<file path="src/rtl/vreg_port_arbiter_pkg.sv">
// Shared core constants and types for the vector register port arbiter.
package vreg_port_arbiter_pkg;

   localparam int VECTOR_REG_DEPTH  = 16;
   localparam int VECTOR_REG_WIDTH  = 16;
   localparam int NUM_OF_VECTOR_REG = 32;
   localparam int NUM_VREG_REQ      = 5;
   localparam int LSU_REQ_ID        = 4;
   localparam int VREG_MAX_BURST    = 8;

   typedef enum logic {
      ARB_IDLE,
      ARB_BURST
   } arb_state_e;

   function automatic int wrap_inc(input int i, input int n);
      return (i + 1 >= n) ? 0 : i + 1;
   endfunction

endpackage

</file>
<file path="src/rtl/vreg_port_arbiter_rr_lock_arbiter.sv">
// Round-robin arbiter with bounded burst lock for one register port.
// VREG_ARB_LSU_PRIORITY_EN: the top requester wins arbitration from IDLE.
module rr_lock_arbiter
   import vreg_port_arbiter_pkg::*;
#(
   parameter int NUM_REQ   = NUM_VREG_REQ,
   parameter int MAX_BURST = VREG_MAX_BURST
) (
   input  logic               i_clk,
   input  logic               i_reset,
   input  logic [NUM_REQ-1:0] i_req,
   input  logic [NUM_REQ-1:0] i_last,
   output logic [NUM_REQ-1:0] o_gnt
);

   localparam int IW = (NUM_REQ > 1) ? $clog2(NUM_REQ) : 1;
   localparam int CW = $clog2(MAX_BURST + 1);
   localparam int LSU_ID = NUM_REQ - 1;
`ifdef VREG_ARB_LSU_PRIORITY_EN
   localparam bit LSU_PRIO = 1'b1;
`else
   localparam bit LSU_PRIO = 1'b0;
`endif

   arb_state_e        r_state, w_state_nxt;
   logic [IW-1:0]     r_ptr, w_ptr_nxt;
   logic [IW-1:0]     r_owner, w_owner_nxt;
   logic [CW-1:0]     r_cnt, w_cnt_nxt;
   logic [NUM_REQ-1:0] w_gnt;
   logic              w_any;
   logic [IW-1:0]     w_win;

   // Reverse scan so the requester closest to ptr is assigned last.
   always_comb begin
      w_any = 1'b0;
      w_win = '0;
      for (int k = NUM_REQ - 1; k >= 0; k--) begin
         if (i_req[(int'(r_ptr) + k) % NUM_REQ]) begin
            w_any = 1'b1;
            w_win = IW'((int'(r_ptr) + k) % NUM_REQ);
         end
      end
      if (LSU_PRIO && i_req[LSU_ID]) begin
         w_any = 1'b1;
         w_win = IW'(LSU_ID);
      end
   end

   always_comb begin
      w_state_nxt = r_state;
      w_ptr_nxt   = r_ptr;
      w_owner_nxt = r_owner;
      w_cnt_nxt   = r_cnt;
      w_gnt       = '0;
      unique case (r_state)
         ARB_IDLE: begin
            if (w_any) begin
               w_gnt[w_win] = 1'b1;
               if (!i_last[w_win] && MAX_BURST > 1) begin
                  w_state_nxt = ARB_BURST;
                  w_owner_nxt = w_win;
                  w_cnt_nxt   = CW'(1);
               end else if (!(LSU_PRIO && int'(w_win) == LSU_ID)) begin
                  w_ptr_nxt = IW'(wrap_inc(int'(w_win), NUM_REQ));
               end
            end
         end
         ARB_BURST: begin
            if (i_req[r_owner]) begin
               w_gnt[r_owner] = 1'b1;
               w_cnt_nxt = r_cnt + CW'(1);
            end
            if (!i_req[r_owner] || i_last[r_owner] ||
                int'(r_cnt) + 1 >= MAX_BURST) begin
               w_state_nxt = ARB_IDLE;
               w_cnt_nxt   = '0;
               if (!(LSU_PRIO && int'(r_owner) == LSU_ID))
                  w_ptr_nxt = IW'(wrap_inc(int'(r_owner), NUM_REQ));
            end
         end
         default: w_state_nxt = ARB_IDLE;
      endcase
   end

   assign o_gnt = i_reset ? '0 : w_gnt;

   always_ff @(posedge i_clk) begin
      if (i_reset) begin
         r_state <= ARB_IDLE;
         r_ptr   <= '0;
         r_owner <= '0;
         r_cnt   <= '0;
      end else begin
         r_state <= w_state_nxt;
         r_ptr   <= w_ptr_nxt;
         r_owner <= w_owner_nxt;
         r_cnt   <= w_cnt_nxt;
      end
   end

endmodule

</file>
<file path="src/rtl/vreg_port_arbiter.sv">
// Shares one vector register's read and write ports between lanes and LSU.
// VREG_ARB_LSU_PRIORITY_EN: LSU wins new arbitrations on both sides.
module vreg_port_arbiter
   import vreg_port_arbiter_pkg::*;
#(
   parameter int NUM_REQ   = NUM_VREG_REQ,
   parameter int ADDR_W    = $clog2(VECTOR_REG_DEPTH),
   parameter int DATA_W    = VECTOR_REG_WIDTH,
   parameter int MAX_BURST = VREG_MAX_BURST
) (
   input  logic                           i_clk,
   input  logic                           i_reset,
   input  logic [NUM_REQ-1:0]             i_rd_req,
   input  logic [NUM_REQ-1:0][ADDR_W-1:0] i_rd_addr,
   input  logic [NUM_REQ-1:0]             i_rd_last,
   output logic [NUM_REQ-1:0]             o_rd_gnt,
   output logic [NUM_REQ-1:0]             o_rd_rsp_vld,
   output logic [DATA_W-1:0]              o_rd_rsp_data,
   input  logic [NUM_REQ-1:0]             i_wr_req,
   input  logic [NUM_REQ-1:0][ADDR_W-1:0] i_wr_addr,
   input  logic [NUM_REQ-1:0][DATA_W-1:0] i_wr_data,
   input  logic [NUM_REQ-1:0]             i_wr_last,
   output logic [NUM_REQ-1:0]             o_wr_gnt,
   output logic [ADDR_W-1:0]              o_read_addr,
   input  logic [DATA_W-1:0]              i_reg_data,
   output logic                           o_write,
   output logic [ADDR_W-1:0]              o_write_addr,
   output logic [DATA_W-1:0]              o_write_data
);

   logic [NUM_REQ-1:0] w_rd_beat, w_wr_beat;
   logic [NUM_REQ-1:0] r_rsp_vld;
   logic [ADDR_W-1:0]  r_read_addr, w_rd_addr;
   logic [ADDR_W-1:0]  w_wr_addr;
   logic [DATA_W-1:0]  w_wr_data;

   rr_lock_arbiter #(
      .NUM_REQ   (NUM_REQ),
      .MAX_BURST (MAX_BURST)
   ) u_rd_arb (
      .i_clk   (i_clk),
      .i_reset (i_reset),
      .i_req   (i_rd_req),
      .i_last  (i_rd_last),
      .o_gnt   (o_rd_gnt)
   );

   rr_lock_arbiter #(
      .NUM_REQ   (NUM_REQ),
      .MAX_BURST (MAX_BURST)
   ) u_wr_arb (
      .i_clk   (i_clk),
      .i_reset (i_reset),
      .i_req   (i_wr_req),
      .i_last  (i_wr_last),
      .o_gnt   (o_wr_gnt)
   );

   assign w_rd_beat = i_rd_req & o_rd_gnt;
   assign w_wr_beat = i_wr_req & o_wr_gnt;

   // Grants are one-hot, so an OR-mux selects the winner.
   always_comb begin
      w_rd_addr = '0;
      w_wr_addr = '0;
      w_wr_data = '0;
      for (int i = 0; i < NUM_REQ; i++) begin
         if (w_rd_beat[i]) w_rd_addr = w_rd_addr | i_rd_addr[i];
         if (w_wr_beat[i]) begin
            w_wr_addr = w_wr_addr | i_wr_addr[i];
            w_wr_data = w_wr_data | i_wr_data[i];
         end
      end
   end

   assign o_read_addr = i_reset ? '0 :
                        (|w_rd_beat) ? w_rd_addr : r_read_addr;
   assign o_write      = |w_wr_beat;
   assign o_write_addr = w_wr_addr;
   assign o_write_data = w_wr_data;

   // Gating with reset drops the response of a beat issued just before it.
   assign o_rd_rsp_vld  = i_reset ? '0 : r_rsp_vld;
   assign o_rd_rsp_data = i_reset ? '0 : i_reg_data;

   always_ff @(posedge i_clk) begin
      if (i_reset) begin
         r_rsp_vld   <= '0;
         r_read_addr <= '0;
      end else begin
         r_rsp_vld   <= w_rd_beat;
         r_read_addr <= o_read_addr;
      end
   end

endmodule

</file>
<file path="config.mk">
export PLATFORM = asap7
export DESIGN_NAME = vreg_port_arbiter
export DESIGN_NICKNAME = d
export VERILOG_FILES = /design/src/rtl/vreg_port_arbiter_pkg.sv /design/src/rtl/vreg_port_arbiter_rr_lock_arbiter.sv /design/src/rtl/vreg_port_arbiter.sv
export SDC_FILE = /design/constraint.sdc
export NUM_CORES = 1
export LEC_CHECK = 0
export BUFFER_PORTS_ARGS = -buffer_cell BUFx2_ASAP7_75t_R
export CAP_MARGIN = 15
export CORE_MARGIN = 1.2
export CORE_UTILIZATION = 46
export CORNER = WC
export CTS_BUF_LIST = BUFx8_ASAP7_75t_R
export CTS_CLUSTER_SIZE = 16
export DETAILED_ROUTE_END_ITERATION = 16
export GPL_TIMING_DRIVEN = 0
export PLACE_DENSITY = 0.82
export SYNTH_ARGS = -nofsm -noshare
export SYNTH_HDL_FRONTEND = slang
export SYNTH_SLANG_ARGS = --single-unit
</file>
<file path="constraint.sdc">
# times in ps, capacitances in fF
create_clock -name i_clk -period 680 [get_ports i_clk]
set_clock_uncertainty 5 [all_clocks]
set_input_delay 68 -clock i_clk [delete_from_list [all_inputs] [get_ports i_clk]]
set_output_delay 68 -clock i_clk [all_outputs]
set_load 1 [all_outputs]
</file>
**Yosys cells after proc, flatten, opt, wreduce, memory -nomap -nowiden**

Index checks and enable logic that the tools add are counted.

- Register bits after elaboration: 31
- Bits of input ports: 158
- Output and inout bits: 56
- Logic and storage cells: 233

- Add/sub/neg operators: 16
- Div/mod/pow operators: 10
- Order comparisons: 24
- Equal/unequal tests: 10
- Mux-type cells: 127
- Bitwise gates (word level): 18
- Reduce and logical (&&, ||, !) cells: 18

Operators by type and width:

| kind | number |
|---|---|
| < comparator 32 x 5 -> 1 bit, second input constant | 10 |
| modulo 32 x 4 -> 32 bit, second input constant | 8 |
| 2-to-1 mux 16 bit | 6 |
| 2-to-1 mux 4 bit | 20 |
| greater-or-equal comparator 32 x 5 -> 1 bit, second input constant | 2 |
| modulo 4 x 4 -> 32 bit, second input constant | 2 |
| bitwise OR 16 bit | 4 |
| 2-to-1 mux 3 bit | 20 |
| binary-select mux 1 bit (select 3 bit) | 16 |
| 2-to-1 mux 1 bit | 46 |
| 2-to-1 mux 5 bit | 7 |
| bitwise OR 4 bit | 8 |
| adder 3 x 1 -> 4 bit, second input constant | 6 |
| one-hot mux 5 bit (2 select lines) | 2 |
| AND reduction 3 bit | 6 |
| adder 3 x 2 -> 4 bit, second input constant | 4 |
| greater-or-equal comparator 4 x 3 -> 1 bit, second input constant | 4 |
| < comparator 3 x 4 -> 1 bit, second input constant | 4 |
| one-hot mux 4 bit (2 select lines) | 2 |
| demux 1 bit (select 3 bit) | 4 |
| greater-or-equal comparator 3 x 1 -> 1 bit, second input constant | 4 |
| one-hot mux 3 bit (2 select lines) | 2 |
| adder 4 x 1 -> 5 bit, second input constant | 2 |
| bitwise AND 5 bit | 2 |
| 11 further kinds | 32 |

**Depth between registers and ports, before layout**

Gate-level depths: netlist of run 1.

- Depth after elaboration: 29
- Gate-level depth with buffers: 15
- Mapped depth without buffers: 11

**Cells and area by module**

Synthesis of run 1 repeated with hierarchy kept, for this count alone.

- Cells, all modules: 595
- Area, all modules: 70.538 µm²

By module, submodules not included:

| module | times used | cells an instance | area an instance (µm²) | seq. area each (µm²) |
|---|---|---|---|---|
| rr_lock_arbiter at u_rd_arb | 1 | 243 | 27.454 | 2.916 |
| rr_lock_arbiter at u_wr_arb | 1 | 228 | 26.011 | 2.916 |
| vreg_port_arbiter | 1 | 124 | 17.073 | 2.624 |

**Worst setup path before layout of run 1**

No wires, ideal clock.

- Path type: reg-to-output
- From: register u_wr_arb.r_ptr[2]
- To: output port o_write_addr[0]
- Arrival: 702.6 ps
- Setup slack: -95.6 ps
- Stages on the path, launching flop included: 13
- Cell sequence: DFFHQNx1 -> INVx2 -> BUFx2 -> OR4x1 -> AO31x2 -> OA211x2 -> OA22x2 -> AO221x2 -> AO33x2 -> BUFx6f -> AO32x1 -> AO221x1 -> AO21x2

- Longest elaborated chain between the ends: 27
- Elaborated cells between the ends (all ways): 52
- Classes of those cells: 4 x add/sub; 5 x div; 2 x order compare; 35 x mux; 5 x bitwise; 1 x reduce/logical

RTL lines:

| item | line | source |
|---|---|---|
| start, declared | vreg_port_arbiter_rr_lock_arbiter.sv:26 | `logic [IW-1:0] r_ptr, w_ptr_nxt;` |
| start signal, assigned | vreg_port_arbiter_rr_lock_arbiter.sv:95 | `r_ptr <= w_ptr_nxt;` |
| adder 3 x 3 -> 4 bit | vreg_port_arbiter_rr_lock_arbiter.sv:38, vreg_port_arbiter_rr_lock_arbiter.sv:40 |  |
| modulo 32 x 4 -> 32 bit | vreg_port_arbiter_rr_lock_arbiter.sv:38, vreg_port_arbiter_rr_lock_arbiter.sv:40 |  |
| binary-select mux 1 bit (select 3 bit) | vreg_port_arbiter_rr_lock_arbiter.sv:38 | `if (i_req[(int'(r_ptr) + k) % NUM_REQ]) begin` |
| 2-to-1 mux 1 bit (implied by the code) (2 in a row) | vreg_port_arbiter_rr_lock_arbiter.sv:38 |  |
| 2-to-1 mux 3 bit (5 in a row) | vreg_port_arbiter_rr_lock_arbiter.sv:38 |  |
| < comparator 3 x 4 -> 1 bit (implied by the code) / greater-or-equal comparator 3 x 1 -> 1 bit (equally long branches) | vreg_port_arbiter_rr_lock_arbiter.sv:58 | `w_gnt[w_win] = 1'b1;` |
| logical AND 1 bit (implied by the code) | vreg_port_arbiter_rr_lock_arbiter.sv:58 |  |
| 2-to-1 mux 1 bit (implied by the code) | vreg_port_arbiter_rr_lock_arbiter.sv:58 |  |
| [... 6 more ...] | n/a |  |
| bitwise OR 4 bit | vreg_port_arbiter.sv:70 | `w_wr_addr = w_wr_addr \| i_wr_addr[i];` |
| 2-to-1 mux 4 bit | vreg_port_arbiter.sv:69 | `if (w_wr_beat[i]) begin` |
| bitwise OR 4 bit | vreg_port_arbiter.sv:70 |  |
| 2-to-1 mux 4 bit | vreg_port_arbiter.sv:69 |  |
| bitwise OR 4 bit | vreg_port_arbiter.sv:70 |  |
| 2-to-1 mux 4 bit | vreg_port_arbiter.sv:69 |  |
| bitwise OR 4 bit | vreg_port_arbiter.sv:70 |  |
| 2-to-1 mux 4 bit * | vreg_port_arbiter.sv:69 |  |
| end, declared | vreg_port_arbiter.sv:27 | `output logic [ADDR_W-1:0] o_write_addr,` |

Mark *: on every way between the ends. The rest lies on a longest branch, timed or not. The select of a mux whose other input is x is not followed.

**Final worst setup path of run 1**

- From: register u_wr_arb.r_ptr[0]
- To: output port o_write_addr[0]

Same word-level chain as after synthesis.

==> flow_summary.ini, run 1 <==
[critical_path]
worst_setup_path_start_kind = register
end_kind = output port
r2r_slack_ps = -88
crit_fanout = 7
cp_slowest_cell = AO33x2
reg2reg_to = u_wr_arb.r_owner[0]
cp_common_cell = BUFx6f
path_cells = BUFx6f, BUFx6f, AND2x4, AO32x1, AOI221x1, AOI21x1, AO22x1, AO21x1, AO221x2, AO33x2, BUFx6f, AO32x1, AO221x1, AO21x2, BUFx3
crit_family = compound AO/OA/AOI/OAI gates
r2r_cells = 18
max_stage_delay_ps = 83
critPathArrivalTime_ps = 801
r2r-start = u_wr_arb.r_ptr[0]
critPathBufInv = 4
critical_path_class = reg -> out
crit_required_ps = 607

[worst_hold_path]
hp-class = in -> reg
min_to = r_read_addr[1]
whs_path_depth = 3
hp-start = i_rd_addr[5]

[yosys]
synth_cells = 603
async_flop_share_pct = 0
yosysUniqueCellTypes = 46
synth_xor_area_share_pct = 1.94
syn_area_um2 = 67.0
yosys.area_share.adder_pct = 0
mappedNetlistNets = 761
synth_compound_area_share_pct = 43.1
synth_comb_area_leader = compound AO/OA/AOI/OAI gates
yosys_register_bits = 29
yosys.area_share.simple_pct = 32.8
yosysWarnings = 1
seq_area_frac_synth_pct = 12.6
synth.avg_cell_area_um2 = 0.111
synthFlopType = DFFHQNx1

[power_and_ir_drop]
internal_power_mw = 0.526
clkPwrFrac_pct = 4.0
p_seq_share_pct = 7.8
p_sw_mw = 0.371
p_comb_share_pct = 88.2
p_leak_nw = 1330
finalPower_mw = 0.899
p_sw_share_pct = 41.3
irDropWorstVdd_mv = 2.80
p_per_area_nw_per_um2 = 9340

[placed_design]
placed_area_um2 = 85.2
port_buffers = 210
dp_hpwl_um = 1650
globalplace.congestion = 0.611
post-place-cells = 901

[floorplan]
row_count = 44
die-area_um2 = 209
core_area_um2 = 142
dieWidth_um = 14.5
initial_utilization_pct = 47.1
io_pins = 214
die_h_um = 14.5

[timing]
setup_viol = 57
slew_violations = 0
worst_pin_slew_ps = 104
rsz0062_at_grt = true
finalWorstSetupSlack_ps = -194
post-route-period-util_pct = 129
slew_headroom_pct = 67.4
hold_viol = 0
fin_crit_ps = 874
fmax_ghz = 1.14
hold_ws_ps = 45.5

[finish]
areaGrowthSynthToFinish_pct = 43.6
num_antenna_cells = 0
layout-drive-gt1-share_pct = 59.1
nets = 1056
design_area_um2 = 96.2
fin_util_pct = 67.6
final_cells = 987

[clock_tree]
cts_hold_buf = 0
clk_pin_slew_ps = 20
cts-buffers-inserted = 5
clk_path_buf_depth = 2
cts.sinks = 29
htreeDepth = 2
clock-root-buffer = BUFx8
cts_tree = done
clkLatencyLatePin_ps = 67

[grt]
first_global_vias = 6832
grt_usage_pct = 12.0
grt_max_degree = 11
overflow = 0
grt_first_pass_wirelength_um = 3360

[routing]
vias = 7600
drc = 0
vias_per_cell = 7.70
routedWlPerCell_um = 2.24
drt_first_pass_iters = 4
drt-total-wl_um = 2220
drtIter0Drc = 357
ant_nets = 0

[outcome]
violations = negative setup slack
status = finished, violations left

[run]
maxCapViolations = 0
[cells in the mapped netlist (all sizes together), types with 8 or more instances]
library cell | instances | area (um2)
AND4 | 10 | 1.02
AO21 | 62 | 5.70
OA21 | 19 | 1.94
AND2 | 68 | 6.01
OR3 | 31 | 2.71
AOI211 | 10 | 1.75
BUF | 56 | 4.58
OR2 | 8 | 0.700
OAI21 | 11 | 1.28
AND3 | 38 | 3.32
AO32 | 30 | 3.50
AOI21 | 25 | 2.92
NAND2 | 24 | 2.10
AO221 | 25 | 3.66
DFFHQN | 29 | 8.46
INV | 40 | 1.81
OR4 | 12 | 1.24
OA211 | 17 | 1.98
NOR2 | 24 | 2.16
[final cells by class]
cell class | instances | area [um2]
Clock inverter | 3 | 0.204
Fill cell | 726 | 46.2
Inverter | 40 | 1.87
Clock buffer | 5 | 0.875
Multi-Input combinational cell | 478 | 53.2
Timing Repair Buffer | 292 | 23.8
Tap cell | 88 | 2.57
Sequential cell | 29 | 8.46
Buffer | 52 | 5.29
[logic make-up after synthesis]
logic type                count (synthesis)
DFF                                      29
xor gates and xnor gates                  8
buffers and inverters                    96
and+or+nand+nor                         235
AOI/OAI and AO/OA                       235
[routing by layer]
metal	wire length [um]	global-route usage [%]	part of all wire [%]	vias up
M4	336	4.17	15	98
M1	-	-	-	2887
M7	0	0	0	-
M2	758	26.9	34	3882
M6	0	0	0	0
M5	88	2.92	4.0	0
M3	1030	24.0	47	733
[worst register-to-register path: cells and delay by family, from the launching register on]
| kind | cells | stage delay, ps |
|---|---|---|
| flops | 1 | 80 |
| simple gates | 4 | 182 |
| buf+inv | 7 | 216 |
| compound gates | 7 | 263 |
[sequential cells by signal, summed over array words and instances (netlist names)]
name / cells
r_rsp_vld: 5
u_rd_arb.r_cnt: 3
u_wr_arb.r_owner: 3
r_read_addr: 4
u_rd_arb.r_ptr: 3
u_rd_arb.r_owner: 3
u_wr_arb.r_ptr: 3
u_wr_arb.r_state: 1
u_wr_arb.r_cnt: 3
u_rd_arb.r_state: 1
[cells in the final DEF, fill, tap and decap left out, types with 4 or more instances in the layout]
cell type,n
BUFx2,240
BUFx3,61
AND2x2,61
BUFx6f,41
AO21x1,38
AND3x1,37
INVx1,35
OR3x1,31
AO32x1,30
DFFHQNx1,29
AOI21x1,25
AO21x2,24
AO221x1,23
NAND2x1,22
NOR2x1,21
OA21x2,19
OA211x2,17
OAI21x1,11
OR4x1,11
AOI211x1,10
AND4x1,9
OR2x2,8
AND2x4,7
AOI221x1,6
AOI22x1,6
OR5x1,5
AND5x1,5
BUFx8,5
INVx2,4
NOR3x1,4
AO31x2,4
NAND3x1,4
AO33x2,4
XNOR2x2,4
AO222x2,4
[stage by stage]
step	setup slack [ps]	setup TNS (ps)
after floorplan	-88.6	-1969
after global placement	-159	-4368
after detailed placement	-160	-4482
after CTS	-191	-5541
after global routing	-207	-7437
final	-194	-6579
[power groups by stage]
stage	combinational (mW)	sequential, mW	clock [mW]
after global placement	0.620	0.0715	0
after detailed placement	0.622	0.0718	0
after global routing	0.821	0.0707	0.0371
after CTS	0.733	0.0700	0.0359
after floorplan	0.510	0.0708	0
final	0.793	0.0702	0.0357
[how the worst max path moves through the flow]
stage	start	endpoint	slack, ps	cells after the start
2_1_floorplan	u_wr_arb.r_ptr[2]	o_write_addr[0]	-89	12
3_3_place_gp	u_wr_arb.r_ptr[2]	o_write_addr[0]	-159	13
5_1_grt	u_wr_arb.r_ptr[2]	o_write_addr[1]	-207	14
6_report	u_wr_arb.r_ptr[0]	o_write_addr[0]	-194	15
3_5_place_dp	u_wr_arb.r_ptr[2]	o_write_addr[0]	-160	13
4_1_cts	u_wr_arb.r_ptr[0]	o_write_addr[0]	-191	14
[timing repair]
item                       CTS  global route
setup endpoints to repair   55            58
gates cloned                 5             1
setup buffers               58            20
pin swaps                   73            41
resized for setup          103            38
Note: power is estimated with default switching activity, not from simulation.
==> run 2: changes to the inputs <==
--- a/config.mk
+++ b/config.mk
@@ -14,7 +14,7 @@
 export CTS_CLUSTER_SIZE = 16
 export DETAILED_ROUTE_END_ITERATION = 16
 export GPL_TIMING_DRIVEN = 0
-export PLACE_DENSITY = 0.82
+export PLACE_DENSITY = 0.79
 export SYNTH_ARGS = -nofsm -noshare
 export SYNTH_HDL_FRONTEND = slang
 export SYNTH_SLANG_ARGS = --single-unit
==> constraint.sdc (replaced) <==
# times in ps, capacitances in fF
create_clock -name i_clk -period 1020 [get_ports i_clk]
set_clock_uncertainty 5 [all_clocks]
set_input_delay 102 -clock i_clk [delete_from_list [all_inputs] [get_ports i_clk]]
set_output_delay 102 -clock i_clk [all_outputs]
set_load 1 [all_outputs]
==> run 2 against run 1 <==
Against the previous run:
- the run now ends clean
- clock-buffer cell count stayed put
- global-route usage down 0.53 points
- largest power group unchanged
- worst hold slack improved by 34 ps
==> flow_summary.ini, run 2 (synthesized netlist as in run 1, its figures left out) <==
[clock_tree]
clkLatencyLatePin_ps = 66
cts_tree = done
clk_pin_slew_ps = 20
post_cts_resized = 0
clk_path_buf_depth = 2
cts_setup_buffers = 0
clock-root-buffer = BUFx8
cts-buffers-inserted = 5
cts_hold_buf = 0
htreeDepth = 2
cts.sinks = 29

[floorplan]
die_h_um = 14.5
initial_utilization_pct = 47.1
row_count = 44
die-area_um2 = 209
core_area_um2 = 142
io_pins = 214
dieWidth_um = 14.5

[routing]
routedWlPerCell_um = 2.28
vias_per_cell = 7.84
vias = 7130
drc = 0
ant_nets = 0
drtIter0Drc = 365
drt-total-wl_um = 2070
drt_first_pass_iters = 6

[power_and_ir_drop]
irDropWorstVdd_mv = 1.48
p_leak_nw = 1070
p_per_area_nw_per_um2 = 5670

[outcome]
status = complete, no violations

[timing]
rsz0062_at_grt = false
setup_viol = 0
worst_pin_slew_ps = 142
slew_violations = 0
slew_headroom_pct = 55.7
fmax_ghz = 1.04
hold_viol = 0
tns_ps = 0
post-route-period-util_pct = 94.2
fin_crit_ps = 960

[critical_path]
critical_path_class = reg -> out
end_kind = output port
crit_fanout = 10
worst_setup_path_start_kind = register
critPathArrivalTime_ps = 853
crit_required_ps = 913

[run]
maxCapViolations = 0

[placed_design]
globalplace.congestion = 0.641
post-place-cells = 901
port_buffers = 210
dp_hpwl_um = 1730

[finish]
nets = 978
top_register = r_rsp_vld
final_cells = 909
areaGrowthSynthToFinish_pct = 28.3
final_cell_mix = 252 x BUFx2, 67 x AND2x2, 43 x AO21x1, 38 x AND3x1, 37 x INVx1
reg_top3 = r_rsp_vld: 5 flops, r_read_addr: 4 flops
final_common_cell = BUFx2
num_antenna_cells = 0
largest_reg_flops = 5
layout-drive-gt1-share_pct = 53.1

[worst_hold_path]
hp-class = in -> reg

[grt]
grt_usage_pct = 11.5
first_global_vias = 6600
overflow = 0
grt_max_degree = 11
grt_first_pass_wirelength_um = 3230
run 2: changes by cell type in the layout (fill, tap and decap cells not counted), moves of 5 or more:
cell	before	now
AO21x1	38	43
BUFx2	240	252
BUFx6f	41	5
AO21x2	24	19
BUFx3	61	9
AND2x2	61	67
AND2x4	7	1
run 2: path summary, 6_finish.rpt:
check	startpoint	to	slack (ps)	depth (start not counted)
worst max-delay path	u_wr_arb.r_ptr[2]	o_write_data[8]	60	13
worst min-delay path	i_rd_addr[4]	r_read_addr[0]	79	3
worst min register to register	r_read_addr[3]	r_read_addr[3]	94	2
worst max register to register	u_rd_arb.r_ptr[0]	u_rd_arb.r_owner[0]	271	15
run 2: metal layers:
metal | up-vias | wire [um] | track usage (%)
M7 | - | 0 | 0
M6 | 0 | 0 | 0
M3 | 666 | 986 | 23.5
M4 | 87 | 286 | 3.46
M5 | 0 | 78 | 2.84
M2 | 3646 | 721 | 25.5
M1 | 2731 | - | -
run 2: power by group:
group	switching, mW	internal, mW	leakage [nW]
clock	0.0101	0.0138	19.3
combinational	0.205	0.211	970
sequential	0.00455	0.0422	78.6
total	0.220	0.267	1070
run 2: stage by stage:
step / area (um2) / util [%] / setup WS (ps) / hold WS [ps] / power [mW]
3_5_place_dp: 84.9 / 59.6 / 139 / 94.3 / 0.461
3_3_place_gp: 84.9 / 59.6 / 144 / 92.0 / 0.456
2_1_floorplan: 67.0 / - / 210 / 90.4 / 0.384
6_report: 86.0 / 60.4 / 59.6 / 79.3 / 0.488
4_1_cts: 86.0 / 60.4 / 65.7 / 78.9 / 0.485
5_1_grt: 86.0 / 60.4 / 45.0 / 79.6 / 0.506
run 2: layout make-up:
cell class                      instances  area (um2)
Fill cell                             774        56.4
Multi-Input combinational cell        478        52.2
Timing Repair Buffer                  210        15.3
Sequential cell                        29        8.46
Buffer                                 56        4.58
Tap cell                               88        2.57
Inverter                               40        1.81
Clock buffer                            5       0.875
Clock inverter                          3       0.204
run 2: critical path: stages (launching register included):
cell	delay, ps
DFFHQNx1	115
INVx2	37
BUFx2	55
OR4x1	83
AO31x2	36
OA211x2	55
OA22x2	43
AO221x2	71
AO33x2	80
BUFx6f	37
AO32x1	51
AO221x1	49
AO21x2	39
BUFx2	30
==> run 3: changes to the inputs <==
--- a/config.mk
+++ b/config.mk
@@ -7,6 +7,7 @@
 export LEC_CHECK = 0
 export BUFFER_PORTS_ARGS = -buffer_cell BUFx2_ASAP7_75t_R
 export CAP_MARGIN = 15
+export CORE_ASPECT_RATIO = 1.4
 export CORE_MARGIN = 1.2
 export CORE_UTILIZATION = 46
 export CORNER = WC
==> run 3 against run 2 <==
Against the previous run:
- design area up 0.56%
- die area rose by 0.39%
- sequential power about the same
- sequential share of layout area decreased by 0.055 points
- combinational power is essentially flat
- utilization increased by 0.29 points
- largest cell class unchanged
- global-route usage grew 0.14 points
- setup slack worse by 5.4 ps
==> flow_summary.ini, run 3 (synthesized netlist as in run 1, its figures left out) <==
[floorplan]
die_h_um = 16.7
dieWidth_um = 12.6
io_pins = 214
die-area_um2 = 210
initial_utilization_pct = 47.0
core_area_um2 = 143
row_count = 52

[placed_design]
dp_hpwl_um = 1780
globalplace.congestion = 0.622
placed_area_um2 = 85.4
port_buffers = 210

[grt]
overflow = 0
grt_max_degree = 11
grt_first_pass_wirelength_um = 3280
grt_usage_pct = 11.6
first_global_vias = 6738

[clock_tree]
cts-buffers-inserted = 5
clk_pin_slew_ps = 20
htreeDepth = 2
cts.sinks = 29
cts_setup_buffers = 0
clock-root-buffer = BUFx8
cts_tree = done
clkLatencyLatePin_ps = 66
post_cts_resized = 0
clk_path_buf_depth = 2
cts_hold_buf = 0

[timing]
slew_headroom_pct = 54.8
setup_viol = 0
fmax_ghz = 1.04
slew_violations = 0
rsz0062_at_grt = false
tns_ps = 0
hold_viol = 0
worst_pin_slew_ps = 145
post-route-period-util_pct = 94.7
fin_crit_ps = 966

[finish]
design_area_um2 = 86.5
areaGrowthSynthToFinish_pct = 29.0
final_cell_mix = 252 x BUFx2, 67 x AND2x2, 43 x AO21x1, 38 x INVx1, 38 x AND3x1
nets = 978
reg_top3 = r_rsp_vld: 5 flops, r_read_addr: 4 flops
layout-drive-gt1-share_pct = 52.9
top_register = r_rsp_vld
fill_cells = 792
num_antenna_cells = 0
largest_reg_flops = 5
final_common_cell = BUFx2

[routing]
drt_first_pass_iters = 7
wl_m2_um = 648
drc = 0
vias = 7306
wl_m4_um = 219
drt-total-wl_um = 2140
routed-wl-m3_um = 1150
vias_per_cell = 7.91
routedWlPerCell_um = 2.32
drtIter0Drc = 242
ant_nets = 0

[critical_path]
crit_required_ps = 913
end_kind = output port
cp_common_cell = BUFx2
max_stage_delay_ps = 115
crit_fanout = 10
path_cells = INVx2, BUFx2, AND3x1, OAI21x1, AO31x2, OA211x2, OA22x2, AO221x2, AO33x2, BUFx6f, AO32x1, AO221x1, AO21x2, BUFx2
critPathArrivalTime_ps = 859
critical_path_class = reg -> out
worst_setup_path_start_kind = register
cp_slowest_cell = DFFHQNx1

[power_and_ir_drop]
irDropWorstVdd_mv = 2.33
p_per_area_nw_per_um2 = 5680
p_leak_nw = 1070

[worst_hold_path]
hp-class = in -> reg

[outcome]
status = complete, no violations

[run]
maxCapViolations = 0
==> run 3: cell types whose count changed in the layout (fill, tap and decap cells not counted), sizes merged <==
| cell | change |
|---|---|
| INV | -2 |
| BUF | +1 |
==> run 3: power breakdown <==
part	internal (mW)	switching, mW	total [mW]
clock network	0.0157	0.00931	0.0250
registers	0.0423	0.00474	0.0471
logic	0.211	0.207	0.419
total	0.269	0.221	0.491
==> run 3: critical path: cells and delay by family (launching register included) <==
kind | cells | cell delay [ps]
compound gates | 9 | 455
buf+inv | 4 | 168
simple gates | 1 | 48
flops | 1 | 115
==> run 3: per-layer routing <==
metal	vias up	global-route usage, %	share of wire [%]
M5	0	3.69	5.6
M3	645	27.2	54
M7	-	0	0
M2	3778	22.0	30
M6	0	0	0
M1	2731	-	-
M4	152	2.52	10
==> run 3: cell type report <==
type	instances	area, um2	area share, %
Clock inverter	1	0.0437	0.0506
Inverter	40	1.81	2.09
Buffer	56	4.58	5.30
Sequential cell	29	8.46	9.78
Timing Repair Buffer	210	15.3	17.7
Clock buffer	6	1.05	1.21
Multi-Input combinational cell	478	52.2	60.4
Tap cell	104	3.03	3.51
==> run 3: per-stage QoR <==
stage               setup WS, ps  hold slack [ps]  std cells  util [%]  power, mW
global route                35.4             82.3        924      60.7      0.507
CTS                         60.6             80.2        924      60.7      0.488
detailed placement           134             93.9        917      59.9      0.462
floorplan                    210             90.4        603         -      0.384
finish                      54.2             79.7        924      60.7      0.491
global placement             142             92.1        917      59.9      0.457
==> run 3: worst paths after layout <==
path | from | to | slack (ps) | depth (start not counted)
worst max register to register | u_rd_arb.r_ptr[0] | u_rd_arb.r_owner[0] | 260 | 15
worst min register to register | r_read_addr[1] | r_read_addr[1] | 95 | 2
worst min-delay path | i_rd_addr[7] | r_read_addr[3] | 80 | 3
worst max-delay path | u_wr_arb.r_ptr[2] | o_write_addr[0] | 54 | 14
